File: config.mk
export PLATFORM = ihp-sg13g2
export DESIGN_NAME = branch_resolve_exmem
export DESIGN_NICKNAME = d
export VERILOG_FILES = /design/src/rtl/mips_pkg.sv /design/src/rtl/branch_cond.sv /design/src/rtl/branch_resolve_exmem.sv
export SDC_FILE = /design/constraint.sdc
export NUM_CORES = 1
export LEC_CHECK = 0
export BUFFER_PORTS_ARGS = -buffer_cell sg13g2_buf_2
export CORE_MARGIN = 25
export CORE_UTILIZATION = 56
export CTS_BUF_LIST = sg13g2_buf_2 sg13g2_buf_4 sg13g2_buf_8
export CTS_CLUSTER_SIZE = 7
export DETAILED_ROUTE_END_ITERATION = 8
export GPL_TIMING_DRIVEN = 0
export PLACE_DENSITY_LB_ADDON = 0.2
export SLEW_MARGIN = 20
export SYNTH_ARGS = -nofsm -noshare
export SYNTH_HDL_FRONTEND = slang
export SYNTH_HIERARCHICAL = 1
export SYNTH_SLANG_ARGS = --single-unit
File: constraint.sdc
create_clock -name clk -period 5.45 [get_ports clk]
set_clock_uncertainty 0.05 [all_clocks]
set_input_delay 1.09 -clock clk [delete_from_list [all_inputs] [get_ports clk]]
set_output_delay 1.09 -clock clk [all_outputs]
set_load 0.03 [all_outputs]
File: src/rtl/mips_pkg.sv
// Shared MIPS pipeline definitions: datapath defaults, branch-type encoding
// (also used by the decoder) and the EX/MEM stage state type.
package mips_pkg;

    localparam int unsigned WIDTH_DEF = 32;
    localparam int unsigned REGW_DEF  = 5;

    typedef enum logic [1:0] {
        BrNone = 2'b00,
        BrBeq  = 2'b01,
        BrBne  = 2'b10
    } br_type_e;

    typedef enum logic {
        StRun    = 1'b0,
        StSquash = 1'b1
    } exmem_state_e;

    // Decoder flags are mutually exclusive; beq wins if both are ever set.
    function automatic br_type_e br_type_of(input logic is_beq, input logic is_bne);
        br_type_e t;
        if (is_beq) begin
            t = BrBeq;
        end else if (is_bne) begin
            t = BrBne;
        end else begin
            t = BrNone;
        end
        return t;
    endfunction

endpackage

File: src/rtl/branch_cond.sv
// Combinational branch resolution: taken decision from the ALU zero flag and
// the PC-relative target pc4 + (imm << 2), wrapping modulo 2^WIDTH.
module branch_cond
    import mips_pkg::*;
#(
    parameter int unsigned WIDTH = WIDTH_DEF
) (
    input  logic             valid_i,
    input  br_type_e         br_type_i,
    input  logic             zerof_i,
    input  logic [WIDTH-1:0] pc4_i,
    input  logic [WIDTH-1:0] imm_i,
    output logic             taken_o,
    output logic [WIDTH-1:0] target_o
);

    logic cond;

    // The ALU subtracts for branches, so zerof means the operands are equal.
    always_comb begin
        cond = 1'b0;
        case (br_type_i)
            BrBeq:   cond = zerof_i;
            BrBne:   cond = ~zerof_i;
            default: cond = 1'b0;
        endcase
    end

    assign taken_o  = valid_i & cond;
    assign target_o = pc4_i + (imm_i << 2);

endmodule

File: src/rtl/branch_resolve_exmem.sv
// EX/MEM pipeline register with beq/bne resolution, registered PC redirect and
// flush, one-cycle wrong-path squash and a saturating taken-branch counter.
module branch_resolve_exmem
    import mips_pkg::*;
#(
    parameter int unsigned WIDTH = WIDTH_DEF,
    parameter int unsigned REGW  = REGW_DEF,
    parameter int unsigned CNT_W = 16
) (
    input  logic             clk,
    input  logic             rst_n,
    input  logic             stall_i,
    input  logic             ex_valid_i,
    input  logic             ex_is_beq_i,
    input  logic             ex_is_bne_i,
    input  logic [WIDTH-1:0] ex_pc4_i,
    input  logic [WIDTH-1:0] ex_imm_i,
    input  logic [WIDTH-1:0] ex_alu_result_i,
    input  logic             ex_zerof_i,
    input  logic [WIDTH-1:0] ex_wdata_i,
    input  logic [REGW-1:0]  ex_rd_i,
    input  logic             ex_regwrite_i,
    input  logic             ex_memread_i,
    input  logic             ex_memwrite_i,
    output logic             mem_valid_o,
    output logic [WIDTH-1:0] mem_alu_result_o,
    output logic [WIDTH-1:0] mem_wdata_o,
    output logic [REGW-1:0]  mem_rd_o,
    output logic             mem_regwrite_o,
    output logic             mem_memread_o,
    output logic             mem_memwrite_o,
    output logic             redirect_o,
    output logic [WIDTH-1:0] target_o,
    output logic             flush_o,
    output logic [CNT_W-1:0] taken_cnt_o
);

    exmem_state_e     state_q;
    logic             taken;
    logic [WIDTH-1:0] target;

    logic             mem_valid_q;
    logic [WIDTH-1:0] mem_alu_result_q;
    logic [WIDTH-1:0] mem_wdata_q;
    logic [REGW-1:0]  mem_rd_q;
    logic             mem_regwrite_q;
    logic             mem_memread_q;
    logic             mem_memwrite_q;
    logic             redirect_q;
    logic [WIDTH-1:0] target_q;
    logic [CNT_W-1:0] cnt_q;

    branch_cond #(
        .WIDTH (WIDTH)
    ) u_branch_cond (
        .valid_i   (ex_valid_i),
        .br_type_i (br_type_of(ex_is_beq_i, ex_is_bne_i)),
        .zerof_i   (ex_zerof_i),
        .pc4_i     (ex_pc4_i),
        .imm_i     (ex_imm_i),
        .taken_o   (taken),
        .target_o  (target)
    );

    // A stall freezes everything, so a pending redirect stays visible to the
    // front end until the memory stage releases the pipeline.
    always_ff @(posedge clk or negedge rst_n) begin
        if (!rst_n) begin
            state_q          <= StRun;
            mem_valid_q      <= 1'b0;
            mem_alu_result_q <= '0;
            mem_wdata_q      <= '0;
            mem_rd_q         <= '0;
            mem_regwrite_q   <= 1'b0;
            mem_memread_q    <= 1'b0;
            mem_memwrite_q   <= 1'b0;
            redirect_q       <= 1'b0;
            target_q         <= '0;
            cnt_q            <= '0;
        end else if (!stall_i) begin
            unique case (state_q)
                StRun: begin
                    mem_valid_q      <= ex_valid_i;
                    mem_alu_result_q <= ex_alu_result_i;
                    mem_wdata_q      <= ex_wdata_i;
                    mem_rd_q         <= ex_rd_i;
                    mem_regwrite_q   <= ex_valid_i & ex_regwrite_i;
                    mem_memread_q    <= ex_valid_i & ex_memread_i;
                    mem_memwrite_q   <= ex_valid_i & ex_memwrite_i;
                    redirect_q       <= taken;
                    if (taken) begin
                        target_q <= target;
                        if (cnt_q != '1) begin
                            cnt_q <= cnt_q + 1'b1;
                        end
                        state_q <= StSquash;
                    end
                end
                StSquash: begin
                    // EX holds the wrong-path instruction: insert a bubble,
                    // leaving the data fields untouched.
                    mem_valid_q    <= 1'b0;
                    mem_regwrite_q <= 1'b0;
                    mem_memread_q  <= 1'b0;
                    mem_memwrite_q <= 1'b0;
                    redirect_q     <= 1'b0;
                    state_q        <= StRun;
                end
                default: state_q <= StRun;
            endcase
        end
    end

    assign mem_valid_o      = mem_valid_q;
    assign mem_alu_result_o = mem_alu_result_q;
    assign mem_wdata_o      = mem_wdata_q;
    assign mem_rd_o         = mem_rd_q;
    assign mem_regwrite_o   = mem_regwrite_q;
    assign mem_memread_o    = mem_memread_q;
    assign mem_memwrite_o   = mem_memwrite_q;
    assign redirect_o       = redirect_q;
    assign flush_o          = redirect_q;
    assign target_o         = target_q;
    assign taken_cnt_o      = cnt_q;

endmodule

=== Yosys cells after proc, flatten, opt, wreduce, memory -nomap -nowiden ===
Cells that the tools add are included.
W data, S select, Z words.

* $add $sub $neg: 2
* Eq/ne operators: 3
* Mux-type cells: 10
* Bitwise operators: 7
* Reductions and logical operators: 3

{| class="wikitable"
|+ Operators by type and width
! cell !! count
|-
| $add A32 B32 Y32 || 1
|-
| $add A16 B1 Y16 const B || 1
|-
| $ne A16 B16 Y1 const B || 1
|-
| $pmux W1 S2 || 7
|-
| $and A1 B1 Y1 || 4
|-
| $mux W2 || 2
|-
| $reduce_and A4 Y1 || 1
|-
| $not A1 Y1 || 3
|-
| $reduce_and A3 Y1 || 1
|-
| $eq A2 B1 Y1 const B || 1
|-
| $eq A2 B2 Y1 const B || 1
|-
| $reduce_and A2 Y1 || 1
|-
| $mux W1 || 1
|}

* Register bits: 123
* Bits of input ports: 143
* Output and inout port bits: 123
* Word-level logic and storage cells: 36

=== Logic depth before layout (Yosys ltp) ===
Gate-level depths: netlist of run 1.

* Depth in word-level cells: 7
* Mapped depth: 15

=== Hierarchy ===
The synthesis of run 1 kept the hierarchy.

{| class="wikitable"
|+ Modules (own cells, without submodules)
! module !! times used !! cells an instance !! area each (um2)
|-
| branch_resolve_exmem || 1 || 312 || 8738.1
|-
| branch_cond || 1 || 299 || 3136.9
|}

=== Worst setup path after synthesis of run 1 ===
OpenSTA, ideal clock, no wires.

* Path type: input-to-reg
* Start: input ex_pc4_i[2]
* End: register target_q[20], in the netlist target_o[20]
* Arrival: 2.981 ns
* Data required time: 5.281 ns
* Setup slack: 2.300 ns
* Stages on the path: 15
* Cell sequence: a22oi_1 > or4_1 > a221oi_1 > nand2_1 > a221oi_1 > or3_2 > o21ai_1 > a21oi_1 > o21ai_1 > a221oi_1 > buf_4 > nor4_1 > or4_1 > nor4_2 > mux2_1

* Longest elaborated chain between the ends: 1

{| class="wikitable"
|+ Ends and longest elaborated chain
! what !! RTL line !! source
|-
| start: declaration || branch_resolve_exmem.sv:16 || <nowiki>input logic [WIDTH-1:0] ex_pc4_i,</nowiki>
|-
| $add A32 B32 Y32 || branch_cond.sv:30 || <nowiki>assign target_o = pc4_i + (imm_i << 2);</nowiki>
|-
| via target[20] || branch_resolve_exmem.sv:40 || <nowiki>logic [WIDTH-1:0] target;</nowiki>
|-
| end signal: assignment || branch_resolve_exmem.sv:92 || <nowiki>target_q <= target;</nowiki>
|-
| end: declaration || branch_resolve_exmem.sv:50 || <nowiki>logic [WIDTH-1:0] target_q;</nowiki>
|}

The timed path passes the listed nets, and every way through them passes these cells.
A chain may end at the register's enable or synchronous reset.

=== Worst setup path after layout of run 1 ===
Ends and elaborated chain as after synthesis.

==> impl_metrics.tcl, run 1 <==
set metrics [dict create \
    status "finished with violations" \
    violations "fanout limit" \
    slew-limit-headroom 0.868 \
    p_leak_nw 455 \
    cp.arrival_ps 3430 \
    setup_violations 0 \
    crit_type "in2reg" \
    port_buffers 258 \
    via_per_inst 6.20 \
    syn_area_um2 11900 \
    ant_nets 0 \
    synth_top_area_frac 0.503 \
    core-area_um2 20800 \
    endpoint_kind "register" \
    dieArea_um2 38300 \
    hpwl_um 25300 \
    cts_inserted_buffers 49 \
    grt_pass1_vias 6030 \
    p_per_area_nw_per_um2 197 \
    drt_iter0_drc 491 \
    syn-mean-instance-area_um2 19.4 \
    synth_seq_cells 122 \
    critPathLaunch "ex_pc4_i[2]" \
    fp-row-count 38 \
    syn-num-nets 754 \
    ios 266 \
    crit_end "target_o[20]" \
    drive_above_1_share 0.345 \
    pre_cts_ws_ps 1900 \
    n_tap_cell 0 \
    clockBufferDepth 3 \
    dr_total_vias 5994 \
    grt-ovfl-total 0 \
    yosysTopAreaCell "dfrbpq_1" \
    worst_slew_pin_slew_ps 331 \
    drtPass1Iterations 4 \
    fp.dieH_um 196 \
    drv_fanout 1 \
    cts_tree "built" \
    final.fill_count 837 \
    grt_pass1_wl_um 46500 \
    rsz0062_at_grt "false" \
    fin_nets 1105 \
    cts_resized 0 \
    ys.flop_type "dfrbpq_1" \
    synthMostInstantiatedCell "dfrbpq_1" \
    min_period_over_period 0.605 \
    grt_max_degree 17 \
    layout_min_cycle_time_ps 3300 \
    final_max_slew_viol_count 0 \
    initial_core_util 0.570 \
    gp_congestion 0.600 \
    fin_setup_tns_ps 0 \
    synthTopCellsByCount "122 x dfrbpq_1, 106 x mux2_1, 47 x xnor2_1" \
    track_usage 0.108 \
    wl_per_cell_um 32.9 \
    hold_viol 0 \
    antenna_cells 0 \
    r2r_end "target_o[16]" \
    post_cts.repair.setup_buffers 0 \
    reg2reg_slack_ps 3960 \
    synth_cell_type_count 37 \
    hold_buffers 0 \
    clk_pin_slew_ps 20 \
    ys_seq_area_frac 0.503 \
    wl_um 31800 \
    critPathRequiredTime_ps 5580 \
    fmax_ghz 0.303 \
    setup_ws_ps 2150 \
    yosys_warnings 4 \
    cts-root-buf "buf_8" \
    clk_latency_ps 300 \
    synth_area_leaders "dfrbpq_1 50%, mux2_1 16%, xnor2_1 5.7%, a21oi_1 2.8%, o21ai_1 2.2%" \
    grt_antenna_before_repair 0 \
    startpoint_type "primary input" \
    syn_inst 611 \
    max_cap_violations 0 \
    ir_worst_vdd_uv 3920 \
    die_x_um 196 \
    syn2layout_area_growth_pct 32.3 \
    regToRegStartpoint "state_q" \
    multiInputGateArea_um2 5550 \
    drcViolationCount 0 \
    htreeDepth 5 \
    crit_fanout 7 \
    hp-class "reg2reg" \
    reg2reg_depth 7 \
    cts_num_sinks 122 \
    seqCellArea_um2 5980 \
]
==> flip-flops by register name (all words and copies together) (netlist names) <==
name and flops:
mem_rd_o 5, mem_alu_result_o 32, taken_cnt_o 16, mem_wdata_o 32
target_o 32, mem_memread_o 1, mem_valid_o 1, mem_memwrite_o 1
mem_regwrite_o 1, state_q 1
==> stage by stage <==
step                      hold slack (ps)  std cells  instance area (µm²)  total power, mW  utilization
after floorplan                       307        611                11900             1.84            -
after global placement                226        869                14200             2.10        0.683
after detailed placement              230        911                14500             2.12        0.697
after CTS                             237        966                15700             3.10        0.754
after global routing                  252        966                15700             3.19        0.754
final                                 235        966                15700             3.09        0.754
==> worst max-delay path: stages <==
cell,delay [ps]
buf_2,70
a22oi_1,100
or2_2,120
a21oi_2,90
o21ai_1,300
a221oi_1,160
or3_2,250
o21ai_1,170
a21oi_1,110
o21ai_1,200
a221oi_1,140
buf_4,120
nor2_1,140
a21oi_1,80
nor4_2,150
mux2_1,120
==> worst min-delay path by stage <==
stage                endpoint           start  cells after the start  slack, ps
2_1_floorplan   mem_memread_o   mem_memread_o                      2        310
3_3_place_gp   mem_regwrite_o  mem_regwrite_o                      2        230
3_5_place_dp   mem_regwrite_o  mem_regwrite_o                      2        230
4_1_cts        mem_regwrite_o  mem_regwrite_o                      2        240
5_1_grt        mem_regwrite_o  mem_regwrite_o                      2        250
6_report       mem_regwrite_o  mem_regwrite_o                      2        240
==> layout make-up <==
class                   instances  area share
plain buffers                  23      0.0151
clock buffers                  49      0.0736
clock inverters                 6     0.00208
inverters                      20     0.00693
multi-input cells             446       0.353
flip-flops and latches        122       0.380
repair buffers                300       0.168
==> layout by cell type (no fill, tap or decap), types with 23 or more instances in the layout <==
cell and instances:
nand2_1 36, o21ai_1 29, inv_1 26, dfrbpq_1 122
buf_2 268, nor2_1 23, xnor2_1 47, a21oi_1 37
mux2_1 106, buf_1 49, buf_8 50
==> logic make-up after synthesis <==
group,after synthesis,synth area share
and+or+nand+nor,175,0.138
xor gates and xnor gates,64,0.0782
AOI/OAI and AO/OA,101,0.0892
buffers and inverters,43,0.0292
DFF,122,0.503
muxes,106,0.162
==> per-layer routing <==
metal | up-vias | track usage | routed length (µm)
Metal5 | - | 0 | 0
Metal4 | 0 | 0.00684 | 1290
Metal3 | 196 | 0.157 | 13300
Metal2 | 2810 | 0.284 | 17200
Metal1 | 2988 | - | -
==> power by group <==
part           switching (mW)  internal [mW]
clock                   0.316          0.659
sequential             0.0642           1.42
combinational           0.366          0.259
total                   0.746           2.34
Note: power is estimated with default switching activity, not from simulation.
==> run 2: changes to the inputs <==
--- a/config.mk
+++ b/config.mk
@@ -7,7 +7,7 @@
 export LEC_CHECK = 0
 export BUFFER_PORTS_ARGS = -buffer_cell sg13g2_buf_2
 export CORE_MARGIN = 25
-export CORE_UTILIZATION = 56
+export CORE_UTILIZATION = 47
 export CTS_BUF_LIST = sg13g2_buf_2 sg13g2_buf_4 sg13g2_buf_8
 export CTS_CLUSTER_SIZE = 7
 export DETAILED_ROUTE_END_ITERATION = 8
==> constraint.sdc (replaced) <==
create_clock -name clk -period 2.7 [get_ports clk]
set_clock_uncertainty 0.05 [all_clocks]
set_input_delay 0.54 -clock clk [delete_from_list [all_inputs] [get_ports clk]]
set_output_delay 0.54 -clock clk [all_outputs]
set_load 0.03 [all_outputs]
==> run 2 against run 1 <==
The flow still finishes with violations (fanout limit). Combinational power increased by 100%. Sequential share of layout area decreased by 0.51 points. First-iteration DRC count is 33% lower. Global-route usage decreased by 1.5 points. Final cell count rose by 0.72%. Non-clock buffer count is 7 higher. Clock power is 100% higher. Sequential cell count is the same. Die area grew 14%. Sequential power up 100%.
==> impl_metrics.tcl, run 2 (synthesis results as in run 1) <==
set metrics [dict create \
    hold-worst-slack_ps 237 \
    violations "fanout limit" \
    n_tap_cell 0 \
    hpwl_um 25600 \
    core-area_um2 24500 \
    cts_num_sinks 122 \
    crit_fanout 7 \
    layout_commonest_cell "buf_2" \
    final_max_slew_viol_count 0 \
    layout_min_cycle_time_ps 2580 \
    syn2layout_area_growth_pct 34.1 \
    setup_violations 0 \
    min_period_over_period 0.956 \
    grt-ovfl-total 0 \
    die_x_um 209 \
    crit_type "in2reg" \
    clk_pin_slew_ps 20 \
    fmax_ghz 0.387 \
    fp-row-count 41 \
    wl_um 31800 \
    cts_inserted_buffers 49 \
    endpoint_kind "register" \
    slew-limit-headroom 0.863 \
    drive_above_1_share 0.353 \
    cts_tree "built" \
    status "finished with violations" \
    most-common-layout-cells "265 x buf_2, 122 x dfrbpq_1, 106 x mux2_1" \
    ant_nets 0 \
    drcViolationCount 0 \
    grt_max_degree 17 \
    multiInputGateArea_um2 5610 \
    drtPass1Iterations 5 \
    fp.dieH_um 209 \
    drv_fanout 1 \
    via_per_inst 6.11 \
    grt_pass1_vias 6164 \
    initial_core_util 0.484 \
    p_int_mw 4.74 \
    final.fill_count 1205 \
    ir_worst_vdd_uv 5500 \
    wl_per_cell_um 32.7 \
    final_core_util 0.649 \
    clk_latency_ps 300 \
    cp.arrival_ps 2700 \
    port_buffers 258 \
    clockPowerShare 0.314 \
    hold_viol 0 \
    rsz0062_at_grt "true" \
    grt_pass1_wl_um 46800 \
    critPathRequiredTime_ps 2820 \
    dr_total_vias 5943 \
    drt_iter0_drc 328 \
    combinationalPowerShare 0.204 \
    seqCellArea_um2 5980 \
    cts-root-buf "buf_8" \
    worst_slew_pin_slew_ps 344 \
    gp_congestion 0.600 \
    p_sw_frac 0.242 \
    dieArea_um2 43700 \
    p_leak_nw 663 \
    p_switching_mw 1.51 \
    p_seq_frac 0.482 \
    ios 266 \
    startpoint_type "primary input" \
    grt_antenna_before_repair 0 \
    max_cap_violations 0 \
    hp-class "reg2reg" \
    track_usage 0.0936 \
    antenna_cells 0 \
    clockBufferDepth 3 \
    htreeDepth 5 \
    p_per_area_nw_per_um2 393 \
    fin_nets 1112 \
    hold_buffers 0 \
]
-- run 2: power groups by stage --
stage	combinational [mW]	sequential [mW]	clock, mW
2_1_floorplan	0.403	3.32	0
3_3_place_gp	1.23	3.02	0
3_5_place_dp	1.27	3.03	0
4_1_cts	1.27	3.01	1.98
5_1_grt	1.36	3.04	2.09
6_report	1.28	3.01	1.96
-- run 2: per-layer routing --
metal   wire length (µm)  share of wire  track usage  up-vias
Metal3             14000           0.44        0.150      143
Metal4               773          0.024     0.000983        0
Metal5                 0              0            0        -
Metal1                 -              -            -     3004
Metal2             17000           0.53        0.233     2796
-- run 2: worst paths after layout --
check,end,slack (ps),cells after the start,from
max reg2reg,target_o[20],1220,7,state_q
max,target_o[20],120,18,ex_imm_i[0]
min,mem_memread_o,240,2,mem_memread_o
max in group asynchronous,mem_wdata_o[28],1220,6,rst_n
min reg2reg,mem_memread_o,240,2,mem_memread_o
min in group asynchronous,target_o[17],500,2,rst_n
-- run 2: area by class of cell --
class / count / area share
timing repair buffer: 307 / 0.176
multi-input combinational: 446 / 0.352
inverter: 20 / 0.00718
clock buffer: 49 / 0.0726
clock inverter: 6 / 0.00205
buffer: 23 / 0.0149
sequential: 122 / 0.375
-- run 2: stage by stage --
step	instances	worst slack, ps	TNS [ps]	total power [mW]	area (µm²)
finish	973	118	0	6.25	15900
floorplan	611	99.9	0	3.72	11900
CTS	966	0.0611	0	6.26	15700
global placement	869	-252	-1530	4.25	14200
detailed placement	909	-351	-2320	4.29	14500
global route	973	-55.0	-103	6.49	15900
-- run 2: timing repair --
action,CTS,global route
endpoints found under the hold margin,0,0
endpoints found under the setup margin,2,7
pin swaps,2,18
gates resized for setup,0,16
setup buffers,2,7
-- run 2: worst max-delay path, stage by stage --
cell      delay, ps
buf_16           50
a22oi_1          80
or4_1           220
a221oi_1        150
buf_2           130
nand2_2          40
a221oi_1        170
or3_2           170
o21ai_1          90
buf_1            90
nand3_1          40
o21ai_1         100
a221oi_1        180
buf_4           160
nor4_2           40
or4_1           230
nor4_2           90
mux2_1          130
==> run 3: changes to the inputs <==
--- a/config.mk
+++ b/config.mk
@@ -16,5 +16,4 @@
 export SLEW_MARGIN = 20
 export SYNTH_ARGS = -nofsm -noshare
 export SYNTH_HDL_FRONTEND = slang
-export SYNTH_HIERARCHICAL = 1
 export SYNTH_SLANG_ARGS = --single-unit
==> run 3 against run 2 <==
The flow still finishes with violations (fanout limit). Non-clock buffer count decreased by 6. Combinational power decreased by 9%. Via count decreased by 3.5%. Worst setup slack improved by 330 ps. Maximum frequency increased by 15%. Routed wire length decreased by 0.19%. Critical path depth decreased by 4. Count of clock-buffer cells in the layout unchanged.
==> impl_metrics.tcl, run 3 <==
set metrics [dict create \
    status "finished with violations" \
    violations "fanout limit" \
    worst_slew_pin_slew_ps 248 \
    startpoint_type "primary input" \
    hp-class "reg2reg" \
    drtPass1Iterations 4 \
    core-area_um2 24300 \
    synthMostInstantiatedCell "dfrbpq_1" \
    die_x_um 207 \
    cts_resized 0 \
    fin_setup_tns_ps 0 \
    synth_seq_cells 122 \
    cts-root-buf "buf_8" \
    antenna_cells 0 \
    synth_top_area_frac 0.513 \
    syn-mean-instance-area_um2 18.6 \
    n_tap_cell 0 \
    hpwl_um 25700 \
    grt_max_degree 17 \
    final_core_util 0.631 \
    cts_tree "built" \
    rsz0062_at_grt "false" \
    clk_pin_slew_ps 20 \
    hold_viol 0 \
    reg2reg_slack_ps 710 \
    syn-num-nets 768 \
    post_cts.repair.setup_buffers 0 \
    dieArea_um2 43000 \
    p_per_area_nw_per_um2 396 \
    grt_pass1_wl_um 45400 \
    most-common-layout-cells "251 x buf_2, 122 x dfrbpq_1, 72 x mux2_1" \
    ios 266 \
    track_usage 0.0955 \
    synth_area_leaders "dfrbpq_1 51%, mux2_1 11%, xnor2_1 5.9%, o21ai_1 3.8%, nand2_1 3.7%" \
    drt-metal2-wl_um 16500 \
    min_period_over_period 0.834 \
    synth_cell_type_count 35 \
    grt-ovfl-total 0 \
    cts_inserted_buffers 49 \
    critPathRequiredTime_ps 2830 \
    layout_commonest_cell "buf_2" \
    dr_total_vias 5736 \
    final_max_slew_viol_count 0 \
    crit_type "in2reg" \
    total_power_mw 6.09 \
    clockBufferDepth 3 \
    ys.flop_type "dfrbpq_1" \
    wl_metal3_um 14700 \
    synthTopCellsByCount "122 x dfrbpq_1, 72 x mux2_1, 60 x nand2_1" \
    fp.dieH_um 207 \
    drt_iter0_drc 244 \
    layout_min_cycle_time_ps 2250 \
    p_leak_nw 676 \
    initial_core_util 0.479 \
    drv_fanout 1 \
    via_per_inst 5.94 \
    ant_nets 0 \
    slew-limit-headroom 0.901 \
    syn_inst 625 \
    crit_fanout 5 \
    hold_buffers 0 \
    r2r_end "target_o[15]" \
    yosysTopAreaCell "dfrbpq_1" \
    wl_um 31700 \
    holdCritStartpoint "target_o[21]" \
    drcViolationCount 0 \
    reg2reg_depth 12 \
    max_cap_violations 0 \
    drive_above_1_share 0.331 \
    min_to "target_o[21]" \
    gp_congestion 0.650 \
    fmax_ghz 0.444 \
    setup_violations 0 \
    syn_area_um2 11600 \
    hold_depth 2 \
    syn2layout_area_growth_pct 31.9 \
    endpoint_kind "register" \
    port_buffers 248 \
    grt_antenna_before_repair 0 \
    cts_num_sinks 122 \
    htreeDepth 5 \
    wl_per_cell_um 32.8 \
    fin_nets 1105 \
    grt_pass1_vias 5931 \
    cp.arrival_ps 2380 \
    ys_seq_area_frac 0.513 \
    dr_wl_metal4_um 542 \
    fp-row-count 41 \
    clk_latency_ps 290 \
    regToRegStartpoint "state_q" \
    yosys_warnings 1 \
    ir_worst_vdd_uv 5150 \
]
-- run 3: worst max-delay path, cell delays in order --
cell	delay (ps)
buf_2	70
xor2_1	220
nand2_2	100
nor4_2	160
nand4_1	160
a221oi_1	270
o21ai_1	170
and2_1	110
buf_1	100
nand3b_1	60
a22oi_1	70
buf_2	120
or4_1	190
nand3_1	40
-- run 3: metrics by stage --
step | setup slack [ps] | cell area (µm²) | instances | hold slack (ps)
finish | 447 | 15400 | 966 | 230
global route | 234 | 15400 | 966 | 251
CTS | 419 | 15400 | 966 | 234
detailed placement | 120 | 14200 | 911 | 226
global placement | 144 | 13900 | 873 | 221
floorplan | 537 | 11600 | 625 | 300
-- run 3: cell families after synthesis --
family                 Yosys count  share of synthesized area
multiplexers                    72                      0.112
buffers and inverters           54                     0.0414
AND/OR/NAND/NOR                205                      0.156
XOR/XNOR                        69                     0.0860
flip-flops                     122                      0.513
AO/OA/AOI/OAI                  103                     0.0910
-- run 3: worst max path at each step --
stage,startpoint,end,slack (ps)
global placement,ex_imm_i[8],target_o[26],140
global route,stall_i,target_o[16],230
detailed placement,stall_i,target_o[15],120
floorplan,ex_imm_i[8],target_o[19],540
CTS,stall_i,target_o[15],420
finish,ex_imm_i[8],target_o[26],450
-- run 3: final cells by class --
class / count / area [µm²]
Clock inverter: 6 / 32.7
Multi-Input combinational cell: 449 / 5190
Inverter: 16 / 87.1
Clock buffer: 49 / 1160
Buffer: 38 / 396
Timing Repair Buffer: 286 / 2530
Fill cell: 1218 / 8970
Sequential cell: 122 / 5980
-- run 3: layer usage --
| metal | part of all wire | vias to the layer above | track usage |
|---|---|---|---|
| Metal1 | - | 2950 | - |
| Metal5 | 0 | - | 0 |
| Metal3 | 0.46 | 110 | 0.154 |
| Metal4 | 0.017 | 0 | 0.00176 |
| Metal2 | 0.52 | 2676 | 0.235 |
-- run 3: report_power, final --
part           switching, mW  internal, mW  total, mW
Clock                  0.627          1.33       1.96
Combinational          0.699         0.463       1.16
Sequential             0.129          2.84       2.97
